This design was run with modified .lib files in place of the original ASAP7 PDK's. Gate delays, capacitances and power were changed (see the excerpt below), so these are not the results of the original ASAP7. The PDK's .lef, .gds and wire RC files are unchanged.

`config.mk`:
```
export PLATFORM = asap7
export DESIGN_NAME = track_section_arbiter
export DESIGN_NICKNAME = d
export VERILOG_FILES = /design/src/rtl/track_section_arbiter_pkg.sv /design/src/rtl/track_section_arbiter_sensor_debounce.sv /design/src/rtl/track_section_arbiter.sv
export SDC_FILE = /design/constraint.sdc
export NUM_CORES = 1
export LEC_CHECK = 0
export BC_NLDM_LIB_FILES = /design/modified/asap7sc7p5t_AO_RVT_FF_nldm_211120.lib /design/modified/asap7sc7p5t_INVBUF_RVT_FF_nldm_220122.lib /design/modified/asap7sc7p5t_OA_RVT_FF_nldm_211120.lib /design/modified/asap7sc7p5t_SIMPLE_RVT_FF_nldm_211120.lib /design/modified/asap7sc7p5t_SEQ_RVT_FF_nldm_220123.lib
export BUFFER_PORTS_ARGS = -buffer_cell BUFx2_ASAP7_75t_R
export CAP_MARGIN = 15
export CELL_PAD_IN_SITES_DETAIL_PLACEMENT = 1
export CELL_PAD_IN_SITES_GLOBAL_PLACEMENT = 1
export CORE_ASPECT_RATIO = 1.5
export CORE_MARGIN = 1.2
export CORE_UTILIZATION = 55
export CORNER = BC
export DETAILED_ROUTE_END_ITERATION = 10
export GPL_ROUTABILITY_DRIVEN = 0
export GPL_TIMING_DRIVEN = 0
export PLACE_DENSITY_LB_ADDON = 0.1
export SLEW_MARGIN = 20
export SYNTH_ARGS = -nofsm -noshare
export SYNTH_HDL_FRONTEND = slang
export SYNTH_SLANG_ARGS = --single-unit
export TNS_END_PERCENT = 50
```
`constraint.sdc`:
```
# times in ps, capacitances in fF
create_clock -name clk -period 370 [get_ports clk]
set_input_delay 74 -clock clk [delete_from_list [all_inputs] [get_ports clk]]
set_output_delay 74 -clock clk [all_outputs]
set_load 2 [all_outputs]
```
`src/rtl/track_section_arbiter_pkg.sv`:
```
`default_nettype none
// ============================================================================
// Module      : track_pkg
// Description : Shared types, default parameter values and the round-robin
//               pick helper for the track section arbiter.
// Revision    : 1.0 - initial release
// ============================================================================
package track_pkg;

    typedef enum logic [1:0] {
        IDLE     = 2'b00,
        SETTLE   = 2'b01,
        OCCUPIED = 2'b10,
        FAULT    = 2'b11
    } state_t;

    localparam int c_DEF_NUM_TRAINS      = 4;
    localparam int c_DEF_DEBOUNCE_CYCLES = 4;
    localparam int c_DEF_SETTLE_CYCLES   = 8;
    localparam int c_DEF_TIMEOUT_CYCLES  = 1000;

    // Widest request mask the pick helper accepts; callers zero-extend.
    localparam int c_MAX_TRAINS = 32;

    // First set bit of mask[n-1:0], searching upward from last+1 modulo n.
    // The loop walks the distances backwards so the nearest hit is written
    // last and wins. Returns 0 when the mask is empty.
    function automatic int rr_pick(input logic [c_MAX_TRAINS-1:0] mask,
                                   input int last,
                                   input int n);
        int idx;
        rr_pick = 0;
        for (int k = n; k >= 1; k--) begin
            idx = (last + k) % n;
            if (mask[idx]) begin
                rr_pick = idx;
            end
        end
    endfunction

endpackage
`default_nettype wire

```
`src/rtl/track_section_arbiter_sensor_debounce.sv`:
```
`default_nettype none
// ============================================================================
// Module      : sensor_debounce
// Description : Two-flop synchroniser followed by a debounce counter for one
//               raw track sensor. The debounced level flips on the
//               DEBOUNCE_CYCLES-th consecutive synchronised sample that
//               differs from it; a rising flip produces a one-cycle pulse.
//               Raw step to pulse latency is 2 + DEBOUNCE_CYCLES cycles.
// Ports       : clk      - system clock
//               reset_n  - asynchronous active-low reset
//               i_raw    - raw asynchronous sensor
//               o_level  - debounced level
//               o_rise   - one-cycle pulse on a debounced rising edge
// Revision    : 1.0 - initial release
// ============================================================================
module sensor_debounce #(
    parameter int DEBOUNCE_CYCLES = 4
) (
    input  logic clk,
    input  logic reset_n,
    input  logic i_raw,
    output logic o_level,
    output logic o_rise
);

    localparam int c_CW = $clog2(DEBOUNCE_CYCLES + 1);

    logic            r_sync1;
    logic            r_sync2;
    logic            r_level;
    logic            r_rise;
    logic [c_CW-1:0] r_cnt;

    always_ff @(posedge clk or negedge reset_n) begin
        if (!reset_n) begin
            r_sync1 <= 1'b0;
            r_sync2 <= 1'b0;
            r_level <= 1'b0;
            r_rise  <= 1'b0;
            r_cnt   <= '0;
        end else begin
            r_sync1 <= i_raw;
            r_sync2 <= r_sync1;
            r_rise  <= 1'b0;
            if (r_sync2 != r_level) begin
                // r_cnt holds how many differing samples were already seen.
                if (r_cnt == c_CW'(DEBOUNCE_CYCLES - 1)) begin
                    r_level <= r_sync2;
                    r_rise  <= r_sync2;
                    r_cnt   <= '0;
                end else begin
                    r_cnt <= r_cnt + 1'b1;
                end
            end else begin
                r_cnt <= '0;
            end
        end
    end

    assign o_level = r_level;
    assign o_rise  = r_rise;

endmodule
`default_nettype wire

```
`src/rtl/track_section_arbiter.sv`:
```
`default_nettype none
// ============================================================================
// Module      : track_section_arbiter
// Description : Interlock for one shared single-track section fed by
//               NUM_TRAINS approaches. Debounces approach/exit sensors,
//               grants the section round-robin, drives the route switch,
//               holds waiting trains and latches a timeout fault.
// Ports       : clk, reset_n     - clock, asynchronous active-low reset
//               i_approach       - raw approach sensors, one per train
//               i_depart         - raw exit sensors, one per train
//               i_clear_fault    - leaves FAULT
//               o_drive          - 1 = train runs, 0 = train held
//               o_route_sel      - switch position (routed train index)
//               o_busy           - section granted or settling
//               o_owner          - current grantee, valid while o_busy
//               o_fault          - timeout fault latched
//               o_spurious       - one-cycle pulse on an unexpected depart
// Revision    : 1.0 - initial release
// ============================================================================
module track_section_arbiter
    import track_pkg::*;
#(
    parameter int NUM_TRAINS      = c_DEF_NUM_TRAINS,
    parameter int DEBOUNCE_CYCLES = c_DEF_DEBOUNCE_CYCLES,
    parameter int SETTLE_CYCLES   = c_DEF_SETTLE_CYCLES,
    parameter int TIMEOUT_CYCLES  = c_DEF_TIMEOUT_CYCLES,
    parameter int IDX_W           = $clog2(NUM_TRAINS)
) (
    input  logic                  clk,
    input  logic                  reset_n,
    input  logic [NUM_TRAINS-1:0] i_approach,
    input  logic [NUM_TRAINS-1:0] i_depart,
    input  logic                  i_clear_fault,
    output logic [NUM_TRAINS-1:0] o_drive,
    output logic [IDX_W-1:0]      o_route_sel,
    output logic                  o_busy,
    output logic [IDX_W-1:0]      o_owner,
    output logic                  o_fault,
    output logic                  o_spurious
);

    localparam int c_CNT_MAX = (SETTLE_CYCLES > TIMEOUT_CYCLES) ? SETTLE_CYCLES : TIMEOUT_CYCLES;
    localparam int c_CNT_W   = $clog2(c_CNT_MAX + 1);

    // ------------------------------------------------------------------
    // Sensor front end: only the rising-edge events feed the arbiter; the
    // debounced levels are not needed here.
    // ------------------------------------------------------------------
    logic [NUM_TRAINS-1:0] w_appr_ev;
    logic [NUM_TRAINS-1:0] w_dep_ev;
    logic [NUM_TRAINS-1:0] w_unused_appr_level;
    logic [NUM_TRAINS-1:0] w_unused_dep_level;

    generate
        for (genvar gi = 0; gi < NUM_TRAINS; gi++) begin : g_sensor
            sensor_debounce #(
                .DEBOUNCE_CYCLES (DEBOUNCE_CYCLES)
            ) u_appr (
                .clk     (clk),
                .reset_n (reset_n),
                .i_raw   (i_approach[gi]),
                .o_level (w_unused_appr_level[gi]),
                .o_rise  (w_appr_ev[gi])
            );
            sensor_debounce #(
                .DEBOUNCE_CYCLES (DEBOUNCE_CYCLES)
            ) u_dep (
                .clk     (clk),
                .reset_n (reset_n),
                .i_raw   (i_depart[gi]),
                .o_level (w_unused_dep_level[gi]),
                .o_rise  (w_dep_ev[gi])
            );
        end
    endgenerate

    // ------------------------------------------------------------------
    // State and registered outputs
    // ------------------------------------------------------------------
    state_t                r_state;
    state_t                w_state_n;
    logic [c_CNT_W-1:0]    r_cnt;
    logic [c_CNT_W-1:0]    w_cnt_n;
    logic [c_CNT_W-1:0]    w_cnt_dec;
    logic [NUM_TRAINS-1:0] r_pending;
    logic [NUM_TRAINS-1:0] w_pending_n;
    logic [NUM_TRAINS-1:0] r_drive;
    logic [NUM_TRAINS-1:0] w_drive_n;
    logic [NUM_TRAINS-1:0] w_legit_dep;
    logic [IDX_W-1:0]      r_owner;
    logic [IDX_W-1:0]      w_owner_n;
    logic [IDX_W-1:0]      r_route;
    logic [IDX_W-1:0]      w_route_n;
    logic [IDX_W-1:0]      r_rr_last;
    logic [IDX_W-1:0]      w_rr_last_n;
    logic [IDX_W-1:0]      w_pick;
    logic                  r_busy;
    logic                  w_busy_n;
    logic                  r_fault;
    logic                  w_fault_n;
    logic                  r_spur;
    logic                  w_spur_n;

    // Shared settle/timeout counter, decrement saturating at zero.
    assign w_cnt_dec = (r_cnt == '0) ? '0 : r_cnt - 1'b1;

    // Only the owner's depart while OCCUPIED is expected; anything else
    // (including the owner departing while the switch is still settling)
    // is flagged.
    assign w_legit_dep = (r_state == OCCUPIED) ? (NUM_TRAINS'(1) << r_owner) : '0;

    always_ff @(posedge clk or negedge reset_n) begin
        if (!reset_n) begin
            r_state   <= IDLE;
            r_cnt     <= '0;
            r_pending <= '0;
            r_drive   <= '1;
            r_owner   <= '0;
            r_route   <= '0;
            r_rr_last <= IDX_W'(NUM_TRAINS - 1);
            r_busy    <= 1'b0;
            r_fault   <= 1'b0;
            r_spur    <= 1'b0;
        end else begin
            r_state   <= w_state_n;
            r_cnt     <= w_cnt_n;
            r_pending <= w_pending_n;
            r_drive   <= w_drive_n;
            r_owner   <= w_owner_n;
            r_route   <= w_route_n;
            r_rr_last <= w_rr_last_n;
            r_busy    <= w_busy_n;
            r_fault   <= w_fault_n;
            r_spur    <= w_spur_n;
        end
    end

    always_comb begin
        w_state_n   = r_state;
        w_cnt_n     = r_cnt;
        w_owner_n   = r_owner;
        w_route_n   = r_route;
        w_rr_last_n = r_rr_last;
        w_busy_n    = r_busy;
        w_fault_n   = r_fault;
        w_spur_n    = |(w_dep_ev & ~w_legit_dep);
        w_drive_n   = '1;
        // Approach events are collected in every state but FAULT, so a
        // request arriving together with the owner's depart is arbitrated
        // in the following IDLE cycle.
        w_pending_n = (r_state == FAULT) ? r_pending : (r_pending | w_appr_ev);
        w_pick      = IDX_W'(rr_pick(c_MAX_TRAINS'(w_pending_n), int'(r_rr_last), NUM_TRAINS));

        case (r_state)
            IDLE: begin
                if (w_pending_n != '0) begin
                    w_owner_n   = w_pick;
                    w_route_n   = w_pick;
                    w_rr_last_n = w_pick;
                    w_busy_n    = 1'b1;
                    if (SETTLE_CYCLES == 0) begin
                        w_state_n           = OCCUPIED;
                        w_pending_n[w_pick] = 1'b0;
                        w_cnt_n             = c_CNT_W'(TIMEOUT_CYCLES);
                    end else begin
                        w_state_n = SETTLE;
                        w_cnt_n   = c_CNT_W'(SETTLE_CYCLES);
                    end
                end
            end
            SETTLE: begin
                if (w_cnt_dec == '0) begin
                    w_state_n            = OCCUPIED;
                    w_pending_n[r_owner] = 1'b0;
                    w_cnt_n              = c_CNT_W'(TIMEOUT_CYCLES);
                end else begin
                    w_cnt_n = w_cnt_dec;
                end
            end
            OCCUPIED: begin
                // Owner depart takes priority over an expiring timeout.
                if (w_dep_ev[r_owner]) begin
                    w_state_n = IDLE;
                    w_busy_n  = 1'b0;
                end else if (w_cnt_dec == '0) begin
                    w_state_n = FAULT;
                    w_fault_n = 1'b1;
                    w_cnt_n   = '0;
                end else begin
                    w_cnt_n = w_cnt_dec;
                end
            end
            FAULT: begin
                if (i_clear_fault) begin
                    w_state_n   = IDLE;
                    w_pending_n = '0;
                    w_busy_n    = 1'b0;
                    w_fault_n   = 1'b0;
                end
            end
            default: ;
        endcase

        // Drive is derived from the post-edge state so it changes on the
        // same edge as the state and pending bits it depends on.
        for (int i = 0; i < NUM_TRAINS; i++) begin
            w_drive_n[i] = !((w_state_n == FAULT)
                          || (w_pending_n[i] && !((w_state_n == OCCUPIED) && (w_owner_n == IDX_W'(i))))
                          || ((w_state_n == SETTLE) && (w_owner_n == IDX_W'(i))));
        end
    end

    assign o_drive     = r_drive;
    assign o_route_sel = r_route;
    assign o_busy      = r_busy;
    assign o_owner     = r_owner;
    assign o_fault     = r_fault;
    assign o_spurious  = r_spur;

endmodule
`default_nettype wire

```
`asap7_excerpts/config.mk`:
```
# Some lines of asap7/config.mk
# A value set with ?= is a default, which the design's own settings replace.
export DONT_USE_CELLS          = *x1p*_ASAP7* *xp*_ASAP7*
export DONT_USE_CELLS          += SDF* ICG*
export IO_PLACER_H             ?= M4
export IO_PLACER_V             ?= M5
export MIN_ROUTING_LAYER       ?= M2
export MIN_CLK_ROUTING_LAYER   ?= M4
export MAX_ROUTING_LAYER       ?= M7
```
`asap7_excerpts/tech.lef`:
```
# Some lines of asap7/lef/asap7_tech_1x_201209.lef
LAYER M2
  TYPE ROUTING ;
  DIRECTION HORIZONTAL ;
  WIDTH 0.018 ;
  PITCH 0.045 0.036 ;
END M2
LAYER M3
  TYPE ROUTING ;
  DIRECTION VERTICAL ;
  PITCH 0.036 ;
  WIDTH 0.018 ;
END M3
LAYER M4
  TYPE ROUTING ;
  DIRECTION HORIZONTAL ;
  PITCH 0.048 ;
  WIDTH 0.024 ;
END M4
LAYER M5
  TYPE ROUTING ;
  DIRECTION VERTICAL ;
  PITCH 0.048 ;
  WIDTH 0.024 ;
END M5
LAYER M6
  TYPE ROUTING ;
  DIRECTION HORIZONTAL ;
  PITCH 0.064 ;
  WIDTH 0.032 ;
END M6
LAYER M7
  TYPE ROUTING ;
  DIRECTION VERTICAL ;
  PITCH 0.064 ;
  WIDTH 0.032 ;
  TYPE ROUTING ;
  DIRECTION VERTICAL ;
END M7
# Some lines of asap7/lef/asap7sc7p5t_28_R_1x_220121a.lef
SITE asap7sc7p5t
  CLASS CORE ;
  SIZE 0.054 BY 0.270 ;
END asap7sc7p5t
```
`asap7_excerpts/setRC.tcl`:
```
# Some lines of asap7/setRC.tcl
# kohm/um and fF/um, for estimates until the routed wires are extracted.
set_layer_rc -layer M2 -resistance 4.62311E-02 -capacitance 1.84542E-01
set_layer_rc -layer M3 -resistance 3.63251E-02 -capacitance 1.53955E-01
set_layer_rc -layer M4 -resistance 2.03083E-02 -capacitance 1.89434E-01
set_layer_rc -layer M5 -resistance 1.93005E-02 -capacitance 1.71593E-01
set_layer_rc -layer M6 -resistance 1.18619E-02 -capacitance 1.76146E-01
set_layer_rc -layer M7 -resistance 1.25311E-02 -capacitance 1.47030E-01
set_wire_rc -signal -resistance 3.23151E-02 -capacitance 1.73323E-01
set_wire_rc -clock -resistance 5.13971E-02 -capacitance 1.44549E-01
```
`asap7_excerpts/modified/cells.lib`:
```
/* modified .lib (not the original values) */
/* Excerpt of the modified library that the flow read. Cells: for some kinds of gate, the type with
   the most total area after synthesis of the first run. Some cells of the worst setup path after
   synthesis of the first run are included. Delay tables are given for some arcs of that path, cut
   to the rows and columns near its slews and loads. Of an arc's conditions, only those that set its
   delay on the path are kept. The other tables are samples, cut to their first index points. Units
   and nominal conditions, the same in each file, are given once. Other cells, attributes and tables
   are omitted. */
/* /design/modified/asap7sc7p5t_AO_RVT_FF_nldm_211120.lib (modified) */
library (asap7sc7p5t_AO_RVT_FF_nldm_211120) {
  delay_model : table_lookup;
  capacitive_load_unit (1,ff);
  leakage_power_unit : "1pW";
  time_unit : "1ps";
  voltage_unit : "1V";
  nom_voltage : 0.77;
  lu_table_template (delay_template_7x7_x1) {
    variable_1 : input_net_transition;
    variable_2 : total_output_net_capacitance;
  }
  cell (AOI21x1_ASAP7_75t_R) {
    area : 0.11664;
    leakage_power () {
      value : 44.4359;
    }
    pin (Y) {
      direction : output;
      function : "(!A1 * !B) + (!A2 * !B)";
    }
    pin (A1) {
      direction : input;
      capacitance : 1.2026;
      rise_capacitance : 1.18658;
      fall_capacitance : 1.2026;
    }
    pin (A2) {
      direction : input;
      capacitance : 1.05708;
      rise_capacitance : 1.05617;
      fall_capacitance : 1.05708;
    }
    pin (B) {
      direction : input;
      capacitance : 1.20437;
      rise_capacitance : 1.20437;
      fall_capacitance : 1.20196;
    }
  }
  cell (AOI221x1_ASAP7_75t_R) {
    area : 0.20412;
    pin (Y) {
      direction : output;
      function : "(!A1 * !B1 * !C) + (!A1 * !B2 * !C) + (!A2 * !B1 * !C) + (!A2 * !B2 * !C)";
      timing () {
        related_pin : "A1";
        timing_sense : negative_unate;
        timing_type : combinational;
        when : "(A2 * B1 * !B2 * !C)";
        cell_rise (delay_template_7x7_x1) {
          index_1 ("5, 10");
          index_2 ("0.72, 1.44");
          values ( \
            "12.7276, 16.1929", \
            "13.9945, 17.5036" \
          );
        }
      }
    }
    pin (A1) {
      direction : input;
      capacitance : 0.946393;
      rise_capacitance : 0.929844;
      fall_capacitance : 0.946393;
    }
    pin (A2) {
      direction : input;
      capacitance : 0.901818;
      rise_capacitance : 0.892137;
      fall_capacitance : 0.901818;
    }
    pin (B1) {
      direction : input;
      capacitance : 0.948716;
      rise_capacitance : 0.933595;
      fall_capacitance : 0.948716;
    }
    pin (B2) {
      direction : input;
      capacitance : 0.909082;
      rise_capacitance : 0.90011;
      fall_capacitance : 0.909082;
    }
    pin (C) {
      direction : input;
      capacitance : 0.924741;
      rise_capacitance : 0.924741;
      fall_capacitance : 0.923601;
    }
  }
}
/* /design/modified/asap7sc7p5t_INVBUF_RVT_FF_nldm_220122.lib (modified) */
library (asap7sc7p5t_INVBUF_RVT_FF_nldm_211120) {
  lu_table_template (delay_template_7x7_x1) {
    variable_1 : input_net_transition;
    variable_2 : total_output_net_capacitance;
  }
  cell (BUFx4f_ASAP7_75t_R) {
    area : 0.11664;
    leakage_power () {
      value : 179.176;
    }
    pin (Y) {
      direction : output;
      function : "A";
      timing () {
        related_pin : "A";
        timing_sense : positive_unate;
        timing_type : combinational;
        cell_rise (delay_template_7x7_x1) {
          index_1 ("10, 20");
          index_2 ("5.76, 11.52");
          values ( \
            "15.5242, 19.4741", \
            "18.0624, 21.9949" \
          );
        }
      }
    }
    pin (A) {
      direction : input;
      capacitance : 0.88286;
      rise_capacitance : 0.88286;
      fall_capacitance : 0.882406;
    }
  }
  cell (INVx1_ASAP7_75t_R) {
    area : 0.04374;
    leakage_power () {
      value : 26.093;
    }
    pin (Y) {
      direction : output;
      function : "!A";
      timing () {
        related_pin : "A";
        timing_sense : negative_unate;
        timing_type : combinational;
        cell_rise (delay_template_7x7_x1) {
          index_1 ("5, 10");
          index_2 ("0.72, 1.44, 2.88");
          values ( \
            "4.01549, 5.54232, 8.53211", \
            "5.15819, 6.84248, 9.8188" \
          );
        }
      }
    }
    pin (A) {
      direction : input;
      capacitance : 0.786273;
      rise_capacitance : 0.78623;
      fall_capacitance : 0.786273;
    }
  }
}
/* /design/modified/asap7sc7p5t_OA_RVT_FF_nldm_211120.lib (modified) */
library (asap7sc7p5t_OA_RVT_FF_nldm_211120) {
  lu_table_template (delay_template_7x7_x1) {
    variable_1 : input_net_transition;
    variable_2 : total_output_net_capacitance;
  }
  cell (OA211x2_ASAP7_75t_R) {
    area : 0.11664;
    leakage_power () {
      value : 78.0077;
    }
    pin (Y) {
      direction : output;
      function : "(A1 * B * C) + (A2 * B * C)";
    }
    pin (A1) {
      direction : input;
      capacitance : 0.589871;
      rise_capacitance : 0.584937;
      fall_capacitance : 0.589871;
    }
    pin (A2) {
      direction : input;
      capacitance : 0.621757;
      rise_capacitance : 0.621373;
      fall_capacitance : 0.621757;
    }
    pin (B) {
      direction : input;
      capacitance : 0.476349;
      rise_capacitance : 0.476349;
      fall_capacitance : 0.469017;
    }
    pin (C) {
      direction : input;
      capacitance : 0.487514;
      rise_capacitance : 0.487514;
      fall_capacitance : 0.478665;
    }
  }
  cell (OA31x2_ASAP7_75t_R) {
    area : 0.2187;
    pin (Y) {
      direction : output;
      function : "(A1 * B1) + (A2 * B1) + (A3 * B1)";
      timing () {
        related_pin : "A2";
        timing_sense : positive_unate;
        timing_type : combinational;
        cell_fall (delay_template_7x7_x1) {
          index_1 ("10, 20");
          index_2 ("2.88, 5.76");
          values ( \
            "20.9718, 25.2382", \
            "23.1565, 27.413" \
          );
        }
      }
    }
    pin (A1) {
      direction : input;
      capacitance : 1.06478;
      rise_capacitance : 1.04502;
      fall_capacitance : 1.06478;
    }
    pin (A2) {
      direction : input;
      capacitance : 1.06947;
      rise_capacitance : 1.05213;
      fall_capacitance : 1.06947;
    }
    pin (A3) {
      direction : input;
      capacitance : 1.26297;
      rise_capacitance : 1.26297;
      fall_capacitance : 1.26124;
    }
    pin (B1) {
      direction : input;
      capacitance : 0.606219;
      rise_capacitance : 0.606219;
      fall_capacitance : 0.598018;
    }
  }
}
/* /design/modified/asap7sc7p5t_SIMPLE_RVT_FF_nldm_211120.lib (modified) */
library (asap7sc7p5t_SIMPLE_RVT_FF_nldm_250407) {
  lu_table_template (delay_template_7x7) {
    variable_1 : input_net_transition;
    variable_2 : total_output_net_capacitance;
  }
  power_lut_template (power_template_7x7) {
    variable_1 : input_transition_time;
    variable_2 : total_output_net_capacitance;
  }
  cell (AND2x2_ASAP7_75t_R) {
    area : 0.08748;
    cell_leakage_power : 76.7672;
    leakage_power () {
      value : 76.7672;
    }
    pin (Y) {
      direction : output;
      function : "(A * B)";
      internal_power () {
        related_pin : "B";
        rise_power (power_template_7x7) {
          index_1 ("5, 10");
          index_2 ("1.44, 2.88");
          values ( \
            "0.640996, 0.662401", \
            "0.631304, 0.650014" \
          );
        }
      }
    }
    pin (A) {
      direction : input;
      capacitance : 0.559872;
      rise_capacitance : 0.559872;
      fall_capacitance : 0.548694;
    }
    pin (B) {
      direction : input;
      capacitance : 0.571241;
      rise_capacitance : 0.570378;
      fall_capacitance : 0.571241;
    }
  }
  cell (AND2x4_ASAP7_75t_R) {
    area : 0.1458;
    pin (Y) {
      direction : output;
      function : "(A * B)";
      timing () {
        related_pin : "A";
        timing_sense : positive_unate;
        timing_type : combinational;
        cell_fall (delay_template_7x7) {
          index_1 ("5, 10, 20");
          index_2 ("2.88, 5.76");
          values ( \
            "13.2729, 15.3478", \
            "14.8525, 16.9279", \
            "17.9245, 19.9983" \
          );
        }
      }
    }
    pin (A) {
      direction : input;
      capacitance : 1.11701;
      rise_capacitance : 1.11701;
      fall_capacitance : 1.09462;
    }
    pin (B) {
      direction : input;
      capacitance : 1.07643;
      rise_capacitance : 1.07452;
      fall_capacitance : 1.07643;
    }
  }
  cell (NAND2x1_ASAP7_75t_R) {
    area : 0.08748;
    cell_leakage_power : 85.4367;
    leakage_power () {
      value : 85.4367;
    }
    pin (Y) {
      direction : output;
      function : "(!A) + (!B)";
      timing () {
        related_pin : "A";
        timing_sense : negative_unate;
        timing_type : combinational;
        cell_rise (delay_template_7x7) {
          index_1 ("5, 10, 20");
          index_2 ("0.72, 1.44");
          values ( \
            "7.75494, 9.7572", \
            "9.39398, 11.4082", \
            "12.2943, 14.6909" \
          );
        }
      }
    }
    pin (A) {
      direction : input;
      capacitance : 1.12214;
      rise_capacitance : 1.12214;
      fall_capacitance : 1.08712;
    }
    pin (B) {
      direction : input;
      capacitance : 1.12377;
      rise_capacitance : 1.1221;
      fall_capacitance : 1.12377;
    }
  }
  cell (NOR2x1_ASAP7_75t_R) {
    area : 0.08748;
    cell_leakage_power : 30.2761;
    leakage_power () {
      value : 30.2761;
    }
    pin (Y) {
      direction : output;
      function : "(!A * !B)";
      timing () {
        related_pin : "A";
        timing_sense : negative_unate;
        timing_type : combinational;
        cell_rise (delay_template_7x7) {
          index_1 ("5, 10");
          index_2 ("0.72, 1.44");
          values ( \
            "8.23732, 10.5307", \
            "9.71692, 12.0835" \
          );
        }
      }
    }
    pin (A) {
      direction : input;
      capacitance : 0.849763;
      rise_capacitance : 0.821145;
      fall_capacitance : 0.849763;
    }
    pin (B) {
      direction : input;
      capacitance : 0.861268;
      rise_capacitance : 0.861268;
      fall_capacitance : 0.859739;
    }
  }
  cell (OR3x1_ASAP7_75t_R) {
    area : 0.08748;
    cell_leakage_power : 45.8682;
    leakage_power () {
      value : 45.8682;
    }
    pin (Y) {
      direction : output;
      function : "(A) + (B) + (C)";
    }
    pin (A) {
      direction : input;
      capacitance : 0.732138;
      rise_capacitance : 0.732138;
      fall_capacitance : 0.730763;
    }
    pin (B) {
      direction : input;
      capacitance : 0.686769;
      rise_capacitance : 0.673635;
      fall_capacitance : 0.686769;
    }
    pin (C) {
      direction : input;
      capacitance : 0.72382;
      rise_capacitance : 0.709143;
      fall_capacitance : 0.72382;
    }
  }
  cell (OR4x1_ASAP7_75t_R) {
    area : 0.10206;
    pin (Y) {
      direction : output;
      function : "(A) + (B) + (C) + (D)";
      timing () {
        related_pin : "B";
        timing_sense : positive_unate;
        timing_type : combinational;
        cell_fall (delay_template_7x7) {
          index_1 ("10, 20");
          index_2 ("0.72, 1.44");
          values ( \
            "22.4641, 25.0808", \
            "24.4118, 27.022" \
          );
        }
      }
    }
    pin (A) {
      direction : input;
      capacitance : 0.735762;
      rise_capacitance : 0.735762;
      fall_capacitance : 0.734026;
    }
    pin (B) {
      direction : input;
      capacitance : 0.687282;
      rise_capacitance : 0.674401;
      fall_capacitance : 0.687282;
    }
    pin (C) {
      direction : input;
      capacitance : 0.685814;
      rise_capacitance : 0.671626;
      fall_capacitance : 0.685814;
    }
    pin (D) {
      direction : input;
      capacitance : 0.706096;
      rise_capacitance : 0.69067;
      fall_capacitance : 0.706096;
    }
  }
  cell (TIEHIx1_ASAP7_75t_R) {
    area : 0.04374;
    cell_leakage_power : 0.683228;
    leakage_power () {
      value : 0.683228;
    }
    pin (H) {
      direction : output;
      function : "1";
    }
  }
  cell (XNOR2x2_ASAP7_75t_R) {
    area : 0.16038;
    pin (Y) {
      direction : output;
      function : "(A * B) + (!A * !B)";
      timing () {
        related_pin : "B";
        timing_sense : negative_unate;
        timing_type : combinational;
        when : "!A";
        cell_fall (delay_template_7x7) {
          index_1 ("5, 10, 20");
          index_2 ("1.44, 2.88");
          values ( \
            "35.8576, 39.6459", \
            "37.6097, 41.3906", \
            "40.3988, 44.1815" \
          );
        }
      }
    }
    pin (A) {
      direction : input;
      capacitance : 1.24458;
      rise_capacitance : 1.2372;
      fall_capacitance : 1.24458;
    }
    pin (B) {
      direction : input;
      capacitance : 1.16649;
      rise_capacitance : 1.16649;
      fall_capacitance : 1.05595;
    }
  }
  cell (XOR2x2_ASAP7_75t_R) {
    area : 0.16038;
    cell_leakage_power : 157.72;
    leakage_power () {
      value : 157.72;
    }
    pin (Y) {
      direction : output;
      function : "(A * !B) + (!A * B)";
      internal_power () {
        related_pin : "B";
        rise_power (power_template_7x7) {
          index_1 ("5, 10");
          index_2 ("1.44, 2.88, 5.76");
          values ( \
            "2.2841, 2.30795, 2.34731", \
            "2.26247, 2.29115, 2.32229" \
          );
        }
      }
    }
    pin (A) {
      direction : input;
      capacitance : 1.1452;
      rise_capacitance : 1.05653;
      fall_capacitance : 1.1452;
    }
    pin (B) {
      direction : input;
      capacitance : 1.244;
      rise_capacitance : 1.244;
      fall_capacitance : 1.23648;
    }
  }
}
/* /design/modified/asap7sc7p5t_SEQ_RVT_FF_nldm_220123.lib (modified) */
library (asap7sc7p5t_SEQ_RVT_FF_nldm_220123) {
  lu_table_template (delay_template_7x7) {
    variable_1 : input_net_transition;
    variable_2 : total_output_net_capacitance;
  }
  power_lut_template (passive_power_template_7x1) {
    variable_1 : input_transition_time;
  }
  cell (DFFASRHQNx1_ASAP7_75t_R) {
    area : 0.37908;
    leakage_power () {
      value : 169.697;
    }
    pin (QN) {
      direction : output;
      function : "IQN";
      timing () {
        related_pin : "CLK";
        timing_sense : non_unate;
        timing_type : rising_edge;
        cell_rise (delay_template_7x7) {
          index_1 ("5, 10");
          index_2 ("0.72, 1.44, 2.88");
          values ( \
            "29.9246, 32.7854, 37.5074", \
            "31.1518, 34.0208, 38.7451" \
          );
        }
      }
    }
    pin (CLK) {
      direction : input;
      capacitance : 0.508184;
      rise_capacitance : 0.508184;
      fall_capacitance : 0.507988;
      internal_power () {
        when : "(!D * !RESETN * !SETN * !QN)";
        rise_power (passive_power_template_7x1) {
          index_1 ("5, 10, 20");
          values ( \
            "0.38802, 0.382406, 0.376968" \
          );
        }
      }
    }
    pin (D) {
      direction : input;
      capacitance : 0.629663;
      rise_capacitance : 0.629663;
      fall_capacitance : 0.626716;
    }
    pin (RESETN) {
      direction : input;
      capacitance : 0.810938;
      rise_capacitance : 0.810938;
      fall_capacitance : 0.808306;
    }
    pin (SETN) {
      direction : input;
      capacitance : 1.1761;
      rise_capacitance : 1.17373;
      fall_capacitance : 1.1761;
    }
    ff (IQN,IQNN) {
      clear : "!SETN";
      clocked_on : "CLK";
      next_state : "!D";
      preset : "!RESETN";
    }
  }
}
```
# results with the modified .lib
======== Word-level counts from Yosys, hierarchy flattened ========
Index checks and enable logic that the tools add are counted.
word-level totals
  bits in registers ....................... 85
  latch bits .............................. 0
  bits in writable memories ............... 0
  ROM bits ................................ 0
  input bits .............................. 11
  output and inout bits ................... 11
  word-level logic and storage cells ...... 241
  memories kept ........................... 0
cells by class
  add/subtract/negate cells ............... 13
  multipliers ............................. 0
  divide/modulo/power cells ............... 0
  order comparisons ....................... 6
  eq/ne operators ......................... 30
  shift-type cells ........................ 1
  multiplexer cells ....................... 78
  bitwise operators ....................... 9
  reduce and logical (&&, ||, !) cells .... 54
operator list
  cell                                                number
  two-way mux 10 bit                                  5
  two-way mux 3 bit                                   16
  two-way mux 1 bit                                   31
  case mux 10 bit (3 select lines)                    1
  < comparator 3 x 7 -> 1 bit, second input constant  4
  adder 3 x 1 -> 3 bit, second input constant         8
  == test 3 x 2 -> 1 bit, second input constant       8
  two-way mux 2 bit                                   11
  logical NOT 10 bit                                  2
  AND reduction 2 bit                                 9
  two-way mux 4 bit                                   4
  logical AND 1 bit                                   13
  binary-select mux 1 bit (select 3 bit)              4
  == test 2 bit, second input constant                6
  subtractor 10 x 1 -> 10 bit, second input constant  1
  AND 4 bit                                           2
  logical NOT 1 bit                                   8
  logical OR 1 bit                                    8
  != test 1 bit                                       8
  inverter 4 bit                                      2
  case mux 2 bit (4 select lines)                     1
  case mux 4 bit (2 select lines)                     1
  AND reduction 4 bit                                 2
  OR reduction 2 bit                                  4
  other kinds (20)                                    32

======== Logic depth before layout (Yosys ltp) ========
Gate-level depths: netlist of the first run.
  depth in word-level cells ............... 19
  gate-level depth with buffers ........... 9
  depth with buffers taken out ............ 8

======== By module ========
A second synthesis of the first run with hierarchy kept.
second synthesis, totals
  cell total of the unflattened synthesis .. 404
  area total of the unflattened synthesis .. 62.271 µm²
by module, submodules not included
  module                 times used  cells each  area an instance (µm²)
  sensor_debounce        8           23          4.024
  track_section_arbiter  1           220         30.079

======== Worst setup path before layout of the first run ========
OpenSTA, ideal clock, no wires.
  path type ............................... flip-flop to flip-flop
  start point ............................. register r_cnt[1]
  end point ............................... register r_drive[1], in the netlist o_drive[1]
  setup time .............................. 12.7 ps
  data arrival time ....................... 218.0 ps
  data required time ...................... 357.3 ps
  path slack .............................. 139.4 ps
  cell stages (with the launch flop) ...... 9
  period minus slack after synthesis ...... 230.6 ps
  cells stage by stage .................... DFFASRHQNx1 -> BUFx4f -> AND3x1 -> XNOR2x2 -> OA31x2 -> OR4x1 -> AO221x2 -> AND2x4 -> AOI221x1
between the ends
  cells in the longest elaborated chain, start to end .. 13
  elaborated cells between the ends (all ways) .. 20
ends and longest elaborated chain
  what                                                               line                                                        RTL
  from (decl)                                                        track_section_arbiter.sv:82                                 logic [c_CNT_W-1:0] r_cnt;
  from (signal assigned)                                             track_section_arbiter.sv:126                                r_cnt <= w_cnt_n;
  subtractor 10 x 1 -> 10 bit or logical NOT 10 bit (tied branches)  track_section_arbiter.sv:105                                assign w_cnt_dec = (r_cnt == '0) ? '0 : r_cnt - 1'b1;
  two-way mux 10 bit *                                               track_section_arbiter.sv:105
  logical NOT 10 bit *                                               track_section_arbiter.sv:172, track_section_arbiter.sv:185
  two-way mux 2 bit                                                  track_section_arbiter.sv:185                                end else if (w_cnt_dec == '0) begin
  two-way mux 2 bit                                                  track_section_arbiter.sv:182                                if (w_dep_ev[r_owner]) begin
  case mux 2 bit (4 select lines) *                                  track_section_arbiter.sv:154                                case (r_state)
  named net w_state_n[0]                                             track_section_arbiter.sv:81                                 state_t w_state_n;
  == test 2 bit                                                      track_section_arbiter.sv:208                                || (w_pending_n[i] && !((w_state_n == OCCUPIED) && (w_owner_n == IDX_W'(i))))
  logical AND 1 bit                                                  track_section_arbiter.sv:208
  logical NOT 1 bit                                                  track_section_arbiter.sv:208
  logical AND 1 bit                                                  track_section_arbiter.sv:208
  logical OR 1 bit                                                   track_section_arbiter.sv:208
  logical OR 1 bit *                                                 track_section_arbiter.sv:209                                || ((w_state_n == SETTLE) && (w_owner_n == IDX_W'(i))));
  logical NOT 1 bit *                                                track_section_arbiter.sv:207                                w_drive_n[i] = !((w_state_n == FAULT)
  named net w_drive_n[1]                                             track_section_arbiter.sv:88                                 logic [NUM_TRAINS-1:0] w_drive_n;
  to (signal assigned)                                               track_section_arbiter.sv:128                                r_drive <= w_drive_n;
  to (decl)                                                          track_section_arbiter.sv:87                                 logic [NUM_TRAINS-1:0] r_drive;
Mark *: on every way through the listed nets, which the timed path passes. The rest lies on a longest branch.
A chain may end at the register's enable or synchronous reset.

======== Worst setup path in the final report of the first run ========
  start point ............................. register r_cnt[0]
  end point ............................... register r_drive[0], in the netlist o_drive[0]
Same word-level chain as after synthesis.

======== Cells and area after synthesis of the first run, for the excerpt's cell types ========
instances and area
  library cell                   number  area of all instances (µm²)
  DFFASRHQNx1                    85      32.222
  AND2x2                         34      2.974
  XOR2x2                         17      2.726
  INVx1                          54      2.362
  OA211x2                        16      1.866
  NAND2x1                        21      1.837
  AOI21x1                        14      1.633
  NOR2x1                         13      1.137
  OR3x1                          7       0.612
  BUFx4f                         5       0.583
  XNOR2x2                        3       0.481
  AND2x4                         3       0.437
  OA31x2                         2       0.437
  AOI221x1                       2       0.408
  OR4x1                          3       0.306
  TIEHIx1                        1       0.044
  types not in the excerpt (27)  113     12.612
  all cells                      393     62.679

======== Cell delays on the worst setup path before layout of the first run ========
OpenSTA, ideal clock, no wires.
start of the path
  path type ............................... flip-flop to flip-flop
  launch clock arrival .................... 0.0 ps
arcs
  library cell  pins       transitions   slew at the input (ps)  fanout  load (fF)  arc delay (ps)  output arrival (ps)
  DFFASRHQNx1   CLK to QN  rise to rise  0.0                     1       0.88       29.3            29.3
  BUFx4f        A to Y     rise to rise  11.8                    6       5.96       16.1            45.5
  AND3x1        A to Y     rise to rise  11.6                    2       1.79       19.9            65.4
  XNOR2x2       B to Y     rise to fall  14.5                    2       2.19       40.9            106.2
  OA31x2        A2 to Y    fall to fall  15.5                    5       3.85       23.6            129.8
  OR4x1         B to Y     fall to fall  16.1                    1       0.55       23.0            152.9
  AO221x2       B1 to Y    fall to fall  8.9                     4       3.36       35.1            188.0
  AND2x4        A to Y     fall to fall  19.0                    3       2.52       17.4            205.3
  AOI221x1      A1 to Y    fall to rise  6.4                     1       0.63       12.7            218.0
at the end point
  data arrival time ....................... 218.0 ps
  data required time ...................... 357.3 ps
  path slack .............................. 139.4 ps

# results with the modified .lib
==> results.sh, run 1 <==
export IMPL_r2r_start="r_cnt[0]$_DFFE_PN0P_"
export IMPL_r2r_setup_slack_ps=121
export IMPL_dieArea_um2=172
export IMPL_initial_utilization=0.572
export IMPL_ios=22
export IMPL_intPower_mw=1.22
export IMPL_post_route_drc_count=0
export IMPL_max_stage_delay_ps=41
export IMPL_wirelength_mm=1.10
export IMPL_ys_flop_type="DFFASRHQNx1"
export IMPL_yosys_warnings=1
export IMPL_rsz0062_at_grt="no"
export IMPL_synth_seq_area_share=0.514
export IMPL_r2r_end="o_drive[0]$_DFF_PN1_"
export IMPL_grt_max_degree=38
export IMPL_syn2layout_area_growth_pct=16.9
export IMPL_crit_arrival_ps=282
export IMPL_critical_path_class="flop to flop"
export IMPL_fin_tns_setup_ps=0
export IMPL_drt_iter0_markers=102
export IMPL_synth_top_cell_area_share=0.514
export IMPL_grt_pass1_vias=3869
export IMPL_synth_distinct_cells=43
export IMPL_pwr_share_clk=0.140
export IMPL_setup_worst_path_end="o_drive[0]$_DFF_PN1_"
export IMPL_synth_area_leader_cell="DFFASRHQNx1"
export IMPL_setup_viol=0
export IMPL_core_um2=110
export IMPL_dr_total_vias=3901
export IMPL_worst_hold_path_type="flop to flop"
export IMPL_slew_headroom=0.801
export IMPL_syn_area_um2=62.7
export IMPL_yosys_register_bits=85
export IMPL_async_flop_share=1.00
export IMPL_cts_htree_levels=3
export IMPL_critical_path_startpoint="r_cnt[0]$_DFFE_PN0P_"
export IMPL_synth_simple_area_share=0.202
export IMPL_clockBufferDepth=2
export IMPL_synthAdderAreaFrac=0
export IMPL_root_buffer="BUFx4"
export IMPL_r2r_cells=8
export IMPL_hold_buffers=0
export IMPL_synth_comb_area_leader="simple AND/OR/NAND/NOR gates"
export IMPL_fin_total_pwr_mw=1.85
export IMPL_crit_chain="BUFx6f > AND5x2 > AO32x1 > NAND3x1 > NOR3x1 > AO221x2 > AND2x4 > AOI221x1"
export IMPL_synth_compound_area_frac=0.163
export IMPL_period_needed_ps=249
export IMPL_post_cts_resized=0
export IMPL_fin_skew_ps=3.30
export IMPL_drt_pass1_iter_count=3
export IMPL_combinationalPowerShare=0.522
export IMPL_wl_per_cell_um=1.80
export IMPL_drv_cap=0
export IMPL_fin_nets=522
export IMPL_power_frac_seq=0.338
export IMPL_multi_input_area_um2=26.3
export IMPL_clkSlewWorstSetupHoldPaths_ps=20
export IMPL_outcome="finished clean"
export IMPL_grtUsageTotal=0.0812
export IMPL_crit_family="simple AND/OR/NAND/NOR gates"
export IMPL_fmaxAchievable_ghz=4.01
export IMPL_port_buffers=21
export IMPL_cts_setup_buffers=0
export IMPL_layout_cells_most_common_list="85 x DFFASRHQNx1, 85 x TIEHIx1, 54 x INVx1"
export IMPL_cpMaxStageDelayCell="AO221x2"
export IMPL_ff_latch_area_um2=32.2
export IMPL_die_w_um=11.1
export IMPL_hold_violations=0
export IMPL_synthTopCellsByArea="DFFASRHQNx1 51%, AND2x2 4.7%, XOR2x2 4.3%, INVx1 3.8%, OA211x2 3.0%"
export IMPL_worst_pin_slew_ps=63.6
export IMPL_worst_path_buf_inv=1
export IMPL_power_density_nw_per_um2=25300
export IMPL_drive_gt1_frac=0.310
export IMPL_cp_max_fo=7
export IMPL_cts_tree="built"
export IMPL_viasPerCell=6.40
export IMPL_start_kind="flop"
export IMPL_required_ps=403
export IMPL_irDropWorstVdd_mv=5.36
export IMPL_grt_overflow=0
export IMPL_cp_end_kind="flop"
export IMPL_dp_hpwl_um=823
export IMPL_die_y_um=15.5
export IMPL_synth_avg_cell_area_um2=0.159
export IMPL_grt_pass1_wl_mm=1.85
export IMPL_finalCritPeriodShare=0.674
export IMPL_slew_violations=0
export IMPL_numCtsBuffers=9
export IMPL_antenna_left=0
export IMPL_p_switching_mw=0.638
export IMPL_std_cell_rows=47
export IMPL_total_leakage_power_nw=30.7
export IMPL_cp_depth=8
export IMPL_fill_cells=802
export IMPL_hold_slack_ps=22.6
export IMPL_switching_share=0.344
export IMPL_syn_inst=393
export IMPL_synth_xor_area_share=0.0540
export IMPL_cts_sinks=85
export IMPL_worstSkewPairLatency_ps=45
export IMPL_n_antenna_cell=0
==> registers in the layout (all words and copies together) (netlist names) <==
name	count
g_sensor.u_appr.r_cnt	12
g_sensor.u_dep.r_cnt	12
r_cnt	10
g_sensor.u_appr.o_level	4
g_sensor.u_appr.o_rise	4
g_sensor.u_appr.r_sync1	4
g_sensor.u_appr.r_sync2	4
g_sensor.u_dep.o_level	4
g_sensor.u_dep.o_rise	4
g_sensor.u_dep.r_sync1	4
g_sensor.u_dep.r_sync2	4
o_drive	4
r_pending	4
o_owner	2
o_route_sel	2
r_rr_last	2
r_state	2
o_busy	1
o_fault	1
o_spurious	1
==> worst min path at each step <==
stage                                         startpoint                                    to  slack (ps)  cells past startpoint
detailed placement  g_sensor[2].u_appr.r_sync1$_DFF_PN0_  g_sensor[2].u_appr.r_sync2$_DFF_PN0_          25                      1
finish               g_sensor[2].u_dep.r_sync1$_DFF_PN0_   g_sensor[2].u_dep.r_sync2$_DFF_PN0_          23                      1
CTS                  g_sensor[2].u_dep.r_sync1$_DFF_PN0_   g_sensor[2].u_dep.r_sync2$_DFF_PN0_          23                      1
floorplan           g_sensor[0].u_appr.r_sync1$_DFF_PN0_  g_sensor[0].u_appr.r_sync2$_DFF_PN0_          25                      1
global route         g_sensor[2].u_dep.r_sync1$_DFF_PN0_   g_sensor[2].u_dep.r_sync2$_DFF_PN0_          24                      1
global placement    g_sensor[2].u_appr.r_sync1$_DFF_PN0_  g_sensor[2].u_appr.r_sync2$_DFF_PN0_          25                      1
==> synthesized netlist by cell type, types with 4 or more instances <==
master / number
AND3x1: 14
OR3x1: 7
AO21x1: 13
INVx1: 54
OA21x2: 14
NAND2x1: 21
AOI21x1: 14
NAND3x1: 4
AND4x2: 4
BUFx4f: 5
OA211x2: 16
XOR2x2: 17
AO32x1: 8
NOR2x1: 13
BUFx2: 4
AND4x1: 10
DFFASRHQNx1: 85
AND2x2: 34
BUFx6f: 4
OAI21x1: 12
==> area by class of cell <==
| cell class | instances | area share |
|---|---|---|
| clock buffers | 12 | 0.0227 |
| repair buffers | 23 | 0.0296 |
| plain buffers | 15 | 0.0227 |
| inverters | 56 | 0.0338 |
| flip-flops and latches | 85 | 0.440 |
| clock inverters | 4 | 0.00497 |
| well taps | 94 | 0.0374 |
| tie cells | 85 | 0.0507 |
| multi-input cells | 236 | 0.358 |
==> per-layer routing <==
metal | track usage | wire length [um] | up-vias
M7 | 0 | 0 | -
M6 | 0 | 0 | 0
M5 | 0.0210 | 20 | 0
M4 | 0.0157 | 64 | 23
M3 | 0.190 | 641 | 160
M2 | 0.163 | 369 | 2245
M1 | - | - | 1473
==> worst reg2reg max path, delay by kind of cell (launching register included) <==
| kind | cells | stage delay (ps) |
|---|---|---|
| AO/OA/AOI/OAI | 3 | 88 |
| AND/OR/NAND/NOR | 4 | 98 |
| flip-flops | 1 | 36 |
| buffers and inverters | 1 | 16 |
==> power groups by stage <==
stage	sequential [mW]	combinational [mW]	clock, mW
global placement	0.633	0.944	0
detailed placement	0.637	0.963	0
global route	0.634	1.01	0.272
floorplan	0.624	0.862	0
finish	0.626	0.968	0.260
CTS	0.627	0.967	0.263
==> cell families (layout without fill, tap and decap cells) <==
kind of cell,after synthesis,in the layout
AOI/OAI and AO/OA,87,87
xor gates and xnor gates,21,21
buffers and inverters,71,110
DFF,85,85
other,1,85
and+or+nand+nor,128,128
==> stage by stage <==
stage	util	area, um^2	worst slack (ps)	std cells
floorplan	-	66.4	139	477
global placement	0.644	70.6	131	592
detailed placement	0.650	71.3	126	594
CTS	0.668	73.3	122	610
global route	0.668	73.3	114	610
finish	0.668	73.3	121	610
No activity file was read; power rests on OpenSTA's default activity.
==> inputs of run 2 (changes only) <==
- CORE_UTILIZATION: 55 -> 46
- clock period: 370 -> 210 ps (I/O delays scaled with it)
# results with the modified .lib
==> run 2 against run 1 <==
The flow now finishes with violations (setup timing). Hold slack worse by 16 ps. Sequential share of layout area down 1.2 points. Cell count up 4.6%. Clock power up 80%. Power up 80%. Wire length up 0.18%. Critical endpoint is now o_drive[2]$_DFF_PN1_.
==> results.sh, run 2 (synthesis gave the netlist of run 1 again) <==
export IMPL_final_core_util=0.567
export IMPL_wl_per_cell_um=1.72
export IMPL_total_leakage_power_nw=32.2
export IMPL_worstHoldStart="i_approach[1]"
export IMPL_slew_violations=0
export IMPL_critical_path_startpoint="r_cnt[1]$_DFFE_PN0P_"
export IMPL_die_y_um=16.7
export IMPL_rsz0062_at_grt="yes"
export IMPL_drt_iter0_markers=98
export IMPL_setup_viol=14
export IMPL_final_area_um2=75.3
export IMPL_fmaxAchievable_ghz=4.09
export IMPL_drive_gt1_frac=0.339
export IMPL_power_density_nw_per_um2=44300
export IMPL_dr_total_vias=3970
export IMPL_outcome="complete, but fails checks"
export IMPL_layout_cells_most_common_list="85 x DFFASRHQNx1, 85 x TIEHIx1, 53 x INVx1"
export IMPL_numCtsBuffers=9
export IMPL_grtUsageTotal=0.0701
export IMPL_initial_utilization=0.472
export IMPL_std_cell_rows=52
export IMPL_start_kind="flop"
export IMPL_ios=22
export IMPL_grt_max_degree=35
export IMPL_root_buffer="BUFx4"
export IMPL_drv_cap=0
export IMPL_port_buffers=21
export IMPL_fin_nets=540
export IMPL_dp_hpwl_um=832
export IMPL_wirelength_mm=1.10
export IMPL_irDropWorstVdd_mv=9.55
export IMPL_period_needed_ps=245
export IMPL_crit_arrival_ps=277
export IMPL_top_regs="g_sensor.u_appr.r_cnt x12, g_sensor.u_dep.r_cnt x12, r_cnt x10"
export IMPL_slew_headroom=0.666
export IMPL_worst_pin_slew_ps=107
export IMPL_r2r_start="r_cnt[1]$_DFFE_PN0P_"
export IMPL_drt_pass1_iter_count=4
export IMPL_grt_overflow=0
export IMPL_antenna_left=0
export IMPL_grt_pass1_wl_mm=1.82
export IMPL_finalCritPeriodShare=1.16
export IMPL_core_um2=133
export IMPL_worstHoldPathCells=2
export IMPL_syn2layout_area_growth_pct=20.1
export IMPL_fin_skew_ps=3.19
export IMPL_n_antenna_cell=0
export IMPL_cp_end_kind="flop"
export IMPL_fin_total_pwr_mw=3.33
export IMPL_required_ps=243
export IMPL_fin_tns_setup_ps=-260
export IMPL_post_route_drc_count=0
export IMPL_clockBufferDepth=2
export IMPL_grt_pass1_vias=4015
export IMPL_dp_slack_ps=-32.9
export IMPL_clkSlewWorstSetupHoldPaths_ps=20
export IMPL_worst_hold_path_type="input pin to flop"
export IMPL_viasPerCell=6.22
export IMPL_cts_tree="built"
export IMPL_dieArea_um2=199
export IMPL_worstSkewPairLatency_ps=45
export IMPL_critical_path_class="flop to flop"
export IMPL_setup_ws_ps=-34.6
export IMPL_r2r_cells=8
export IMPL_hold_violations=0
export IMPL_place_area_um2=71.7
export IMPL_cts_htree_levels=3
export IMPL_cp_max_fo=6
export IMPL_die_w_um=11.9
export IMPL_cts_sinks=85
export IMPL_violations="setup timing"
run 2: final cells by class:
| type | count | area (um^2) |
|---|---|---|
| clock inverters | 3 | 0.233 |
| clock buffers | 13 | 1.85 |
| multi-input cells | 236 | 26.4 |
| repair buffers | 41 | 3.63 |
| tie cells | 85 | 3.72 |
| flip-flops and latches | 85 | 32.2 |
| plain buffers | 15 | 1.69 |
| inverters | 56 | 2.49 |
| well taps | 104 | 3.03 |
| fillers | 921 | 57.4 |
run 2: path summary, 6_finish.rpt:
check / to / slack (ps)
setup / recovery: o_drive[2]$_DFF_PN1_ / -35
hold / removal: g_sensor[1].u_appr.r_sync1$_DFF_PN0_ / 7
setup reg to reg: o_drive[2]$_DFF_PN1_ / -35
hold reg to reg: g_sensor[2].u_appr.r_sync2$_DFF_PN0_ / 25
max in group asynchronous: o_drive[2]$_DFF_PN1_ / 95
min in group asynchronous: r_cnt[4]$_DFFE_PN0P_ / 17
run 2: through the flow:
stage,cells,hold slack (ps)
3_3_place_gp,602,24.9
4_1_cts,635,5.56
3_5_place_dp,604,25.1
6_report,638,6.75
2_1_floorplan,477,21.1
5_1_grt,638,4.26
run 2: critical path, cell delays in order, from the launching register on:
cell and delay [ps]:
DFFASRHQNx1 35, BUFx6f 15, AND4x2 29, XNOR2x1 29
OA31x2 32, NOR3x1 14, AO221x2 43, AND2x4 19
AOI211x1 14
run 2: power by group:
group,switching [mW],total (mW),internal (mW)
Sequential,0.173,1.10,0.928
Clock,0.217,0.467,0.250
Combinational,0.732,1.76,1.03
run 2: metal layers:
layer	vias up	track usage	wire, um
M1	1509	-	-
M2	2314	0.135	367
M3	122	0.163	636
M4	25	0.0164	60
M5	0	0.0237	33
M6	0	0	0
M7	-	0	0
run 2: repair_timing:
action	in CTS	in global routing
endpoints found under the hold margin	8	0
pin swaps	7	9
hold buffers	8	0
setup endpoints to repair	16	17
gates resized for setup	1	1
setup buffers	7	3
==> inputs of run 3 (changes only) <==
- PLACE_DENSITY: not set -> 0.87
- PLACE_DENSITY_LB_ADDON: 0.1 -> not set
# results with the modified .lib
==> run 3 against run 2 <==
The run still ends with setup timing unresolved. Register-to-register slack worse by 3 ps. Die area unchanged. Global-route usage up 0.14 points. Sequential power about the same. Hold slack better by 0.66 ps. Utilization up 0.33 points. Power about the same. Via count up 1.0%. Combinational power up 3%. Cell count up 0.94%. Worst setup slack worse by 2.9 ps. Flip-flop and latch count unchanged.
==> results.sh, run 3 (synthesis gave the netlist of run 1 again) <==
export IMPL_dr_total_vias=4011
export IMPL_drt_iter0_markers=128
export IMPL_n_antenna_cell=0
export IMPL_root_buffer="BUFx4"
export IMPL_layout_cells_most_common_list="85 x DFFASRHQNx1, 85 x TIEHIx1, 54 x INVx1"
export IMPL_dp_slack_ps=-33.9
export IMPL_worst_pin_slew_ps=76.2
export IMPL_die_y_um=16.7
export IMPL_intPower_mw=2.21
export IMPL_port_buffers=21
export IMPL_post_route_drc_count=0
export IMPL_grt_pass1_vias=4050
export IMPL_clockBufferDepth=2
export IMPL_use_m2=0.132
export IMPL_use_m4=0.0160
export IMPL_irDropWorstVdd_mv=10.3
export IMPL_r2r_cells=8
export IMPL_worst_hold_path_type="input pin to flop"
export IMPL_antenna_left=0
export IMPL_fmaxAchievable_ghz=4.04
export IMPL_p_switching_mw=1.12
export IMPL_rsz0062_at_grt="yes"
export IMPL_place_area_um2=71.7
export IMPL_slew_headroom=0.762
export IMPL_ios=22
export IMPL_r2r_setup_slack_ps=-37
export IMPL_hold_violations=0
export IMPL_finalCritPeriodShare=1.18
export IMPL_required_ps=243
export IMPL_fill_cells=933
export IMPL_setup_ws_ps=-37.5
export IMPL_initial_utilization=0.472
export IMPL_grt_pass1_wl_mm=1.85
export IMPL_worstHoldPathCells=2
export IMPL_total_leakage_power_nw=32.8
export IMPL_die_w_um=11.9
export IMPL_cts_sinks=85
export IMPL_fin_skew_ps=2.67
export IMPL_grt_max_degree=37
export IMPL_final_cells=644
export IMPL_numCtsBuffers=9
export IMPL_start_kind="flop"
export IMPL_cpMaxStageDelayCell="AO221x2"
export IMPL_viasPerCell=6.23
export IMPL_max_stage_delay_ps=43
export IMPL_ff_latch_area_um2=32.2
export IMPL_power_density_nw_per_um2=44000
export IMPL_cp_max_fo=6
export IMPL_top_regs="g_sensor.u_appr.r_cnt x12, g_sensor.u_dep.r_cnt x12, r_cnt x10"
export IMPL_combinationalPowerShare=0.548
export IMPL_dieArea_um2=199
export IMPL_clkSlewWorstSetupHoldPaths_ps=19
export IMPL_switching_share=0.338
export IMPL_violations="setup timing"
export IMPL_fin_nets=547
export IMPL_slew_violations=0
export IMPL_cts_tree="built"
export IMPL_grt_most_used_layer="M3"
export IMPL_wirelength_mm=1.12
export IMPL_critical_path_class="flop to flop"
export IMPL_grtUsageTotal=0.0715
export IMPL_syn2layout_area_growth_pct=20.8
export IMPL_fin_total_pwr_mw=3.33
export IMPL_final_area_um2=75.7
export IMPL_core_um2=133
export IMPL_dp_hpwl_um=820
export IMPL_grt_overflow=0
export IMPL_power_frac_seq=0.329
export IMPL_crit_arrival_ps=280
export IMPL_worstSkewPairLatency_ps=45
export IMPL_cts_htree_levels=3
export IMPL_pwr_share_clk=0.123
export IMPL_std_cell_rows=52
export IMPL_drive_gt1_frac=0.344
export IMPL_crit_chain="BUFx6f > AND4x2 > XNOR2x1 > OA31x2 > NOR3x1 > AO221x2 > AND2x4 > AOI211x1"
export IMPL_setup_viol=17
export IMPL_cp_end_kind="flop"
export IMPL_fin_tns_setup_ps=-403
export IMPL_globalRoutem3Util=0.171
export IMPL_dp_cells=604
export IMPL_drv_cap=0
export IMPL_period_needed_ps=247
export IMPL_drt_pass1_iter_count=4
export IMPL_multi_input_area_um2=26.5
export IMPL_wl_per_cell_um=1.74
export IMPL_outcome="complete, but fails checks"
[run 3: changes by cell type in the layout (fill, tap and decap cells not counted)]
cell,delta
AND3x2,-1
AND3x4,+1
BUFx16f,-1
BUFx3,+6
BUFx4,+2
INVx1,+1
INVx2,-3
INVx3,+1
INVx4,+1
INVx5,-1
[run 3: final timing paths]
kind	from	end
setup / recovery	r_cnt[1]$_DFFE_PN0P_	o_drive[2]$_DFF_PN1_
hold / removal	i_approach[3]	g_sensor[3].u_appr.r_sync1$_DFF_PN0_
setup reg to reg	r_cnt[1]$_DFFE_PN0P_	o_drive[2]$_DFF_PN1_
hold reg to reg	g_sensor[1].u_dep.r_sync1$_DFF_PN0_	g_sensor[1].u_dep.r_sync2$_DFF_PN0_
max in group asynchronous	reset_n	g_sensor[0].u_dep.r_cnt[0]$_DFF_PN0_
min in group asynchronous	reset_n	o_route_sel[1]$_DFFE_PN0P_
[run 3: power groups by stage]
stage	Sequential (mW)	Clock (mW)	Combinational, mW
floorplan	1.10	0	1.53
global placement	1.12	0	1.67
detailed placement	1.12	0	1.71
CTS	1.10	0.417	1.79
global route	1.11	0.436	1.89
finish	1.10	0.411	1.82
[run 3: timing repair]
| item | in CTS | in global routing |
|---|---|---|
| hold endpoints to repair | 8 | 0 |
| gates resized for setup | 2 | 2 |
| endpoints found under the setup margin | 16 | 17 |
| pin swaps | 14 | 14 |
| hold buffers | 8 | 0 |
| setup buffers | 10 | 7 |
[run 3: cell type report]
type | instances | share of cell area
Sequential cell | 85 | 0.426
Multi-Input combinational cell | 236 | 0.350
Timing Repair Buffer | 48 | 0.0560
Tie cell | 85 | 0.0491
Tap cell | 104 | 0.0401
Inverter | 56 | 0.0329
Buffer | 15 | 0.0231
Clock buffer | 13 | 0.0210
Clock inverter | 2 | 0.00212
[run 3: stage by stage]
step	utilization	hold slack (ps)
after global placement	0.536	24.9
after detailed placement	0.540	25.3
final	0.571	7.41
after floorplan	-	21.1
after CTS	0.565	6.29
after global routing	0.571	4.21
[run 3: worst max-delay path, delay by kind of cell (launching register included)]
family | cells | cell delay (ps)
xor gates and xnor gates | 1 | 27
buffers and inverters | 1 | 14
AOI/OAI and AO/OA | 3 | 88
DFF | 1 | 34
and+or+nand+nor | 3 | 67
[run 3: per-layer routing]
layer	wire (um)	part of all wire
M7	0	0
M6	0	0
M5	29	0.026
M4	51	0.046
M3	672	0.60
M2	364	0.33
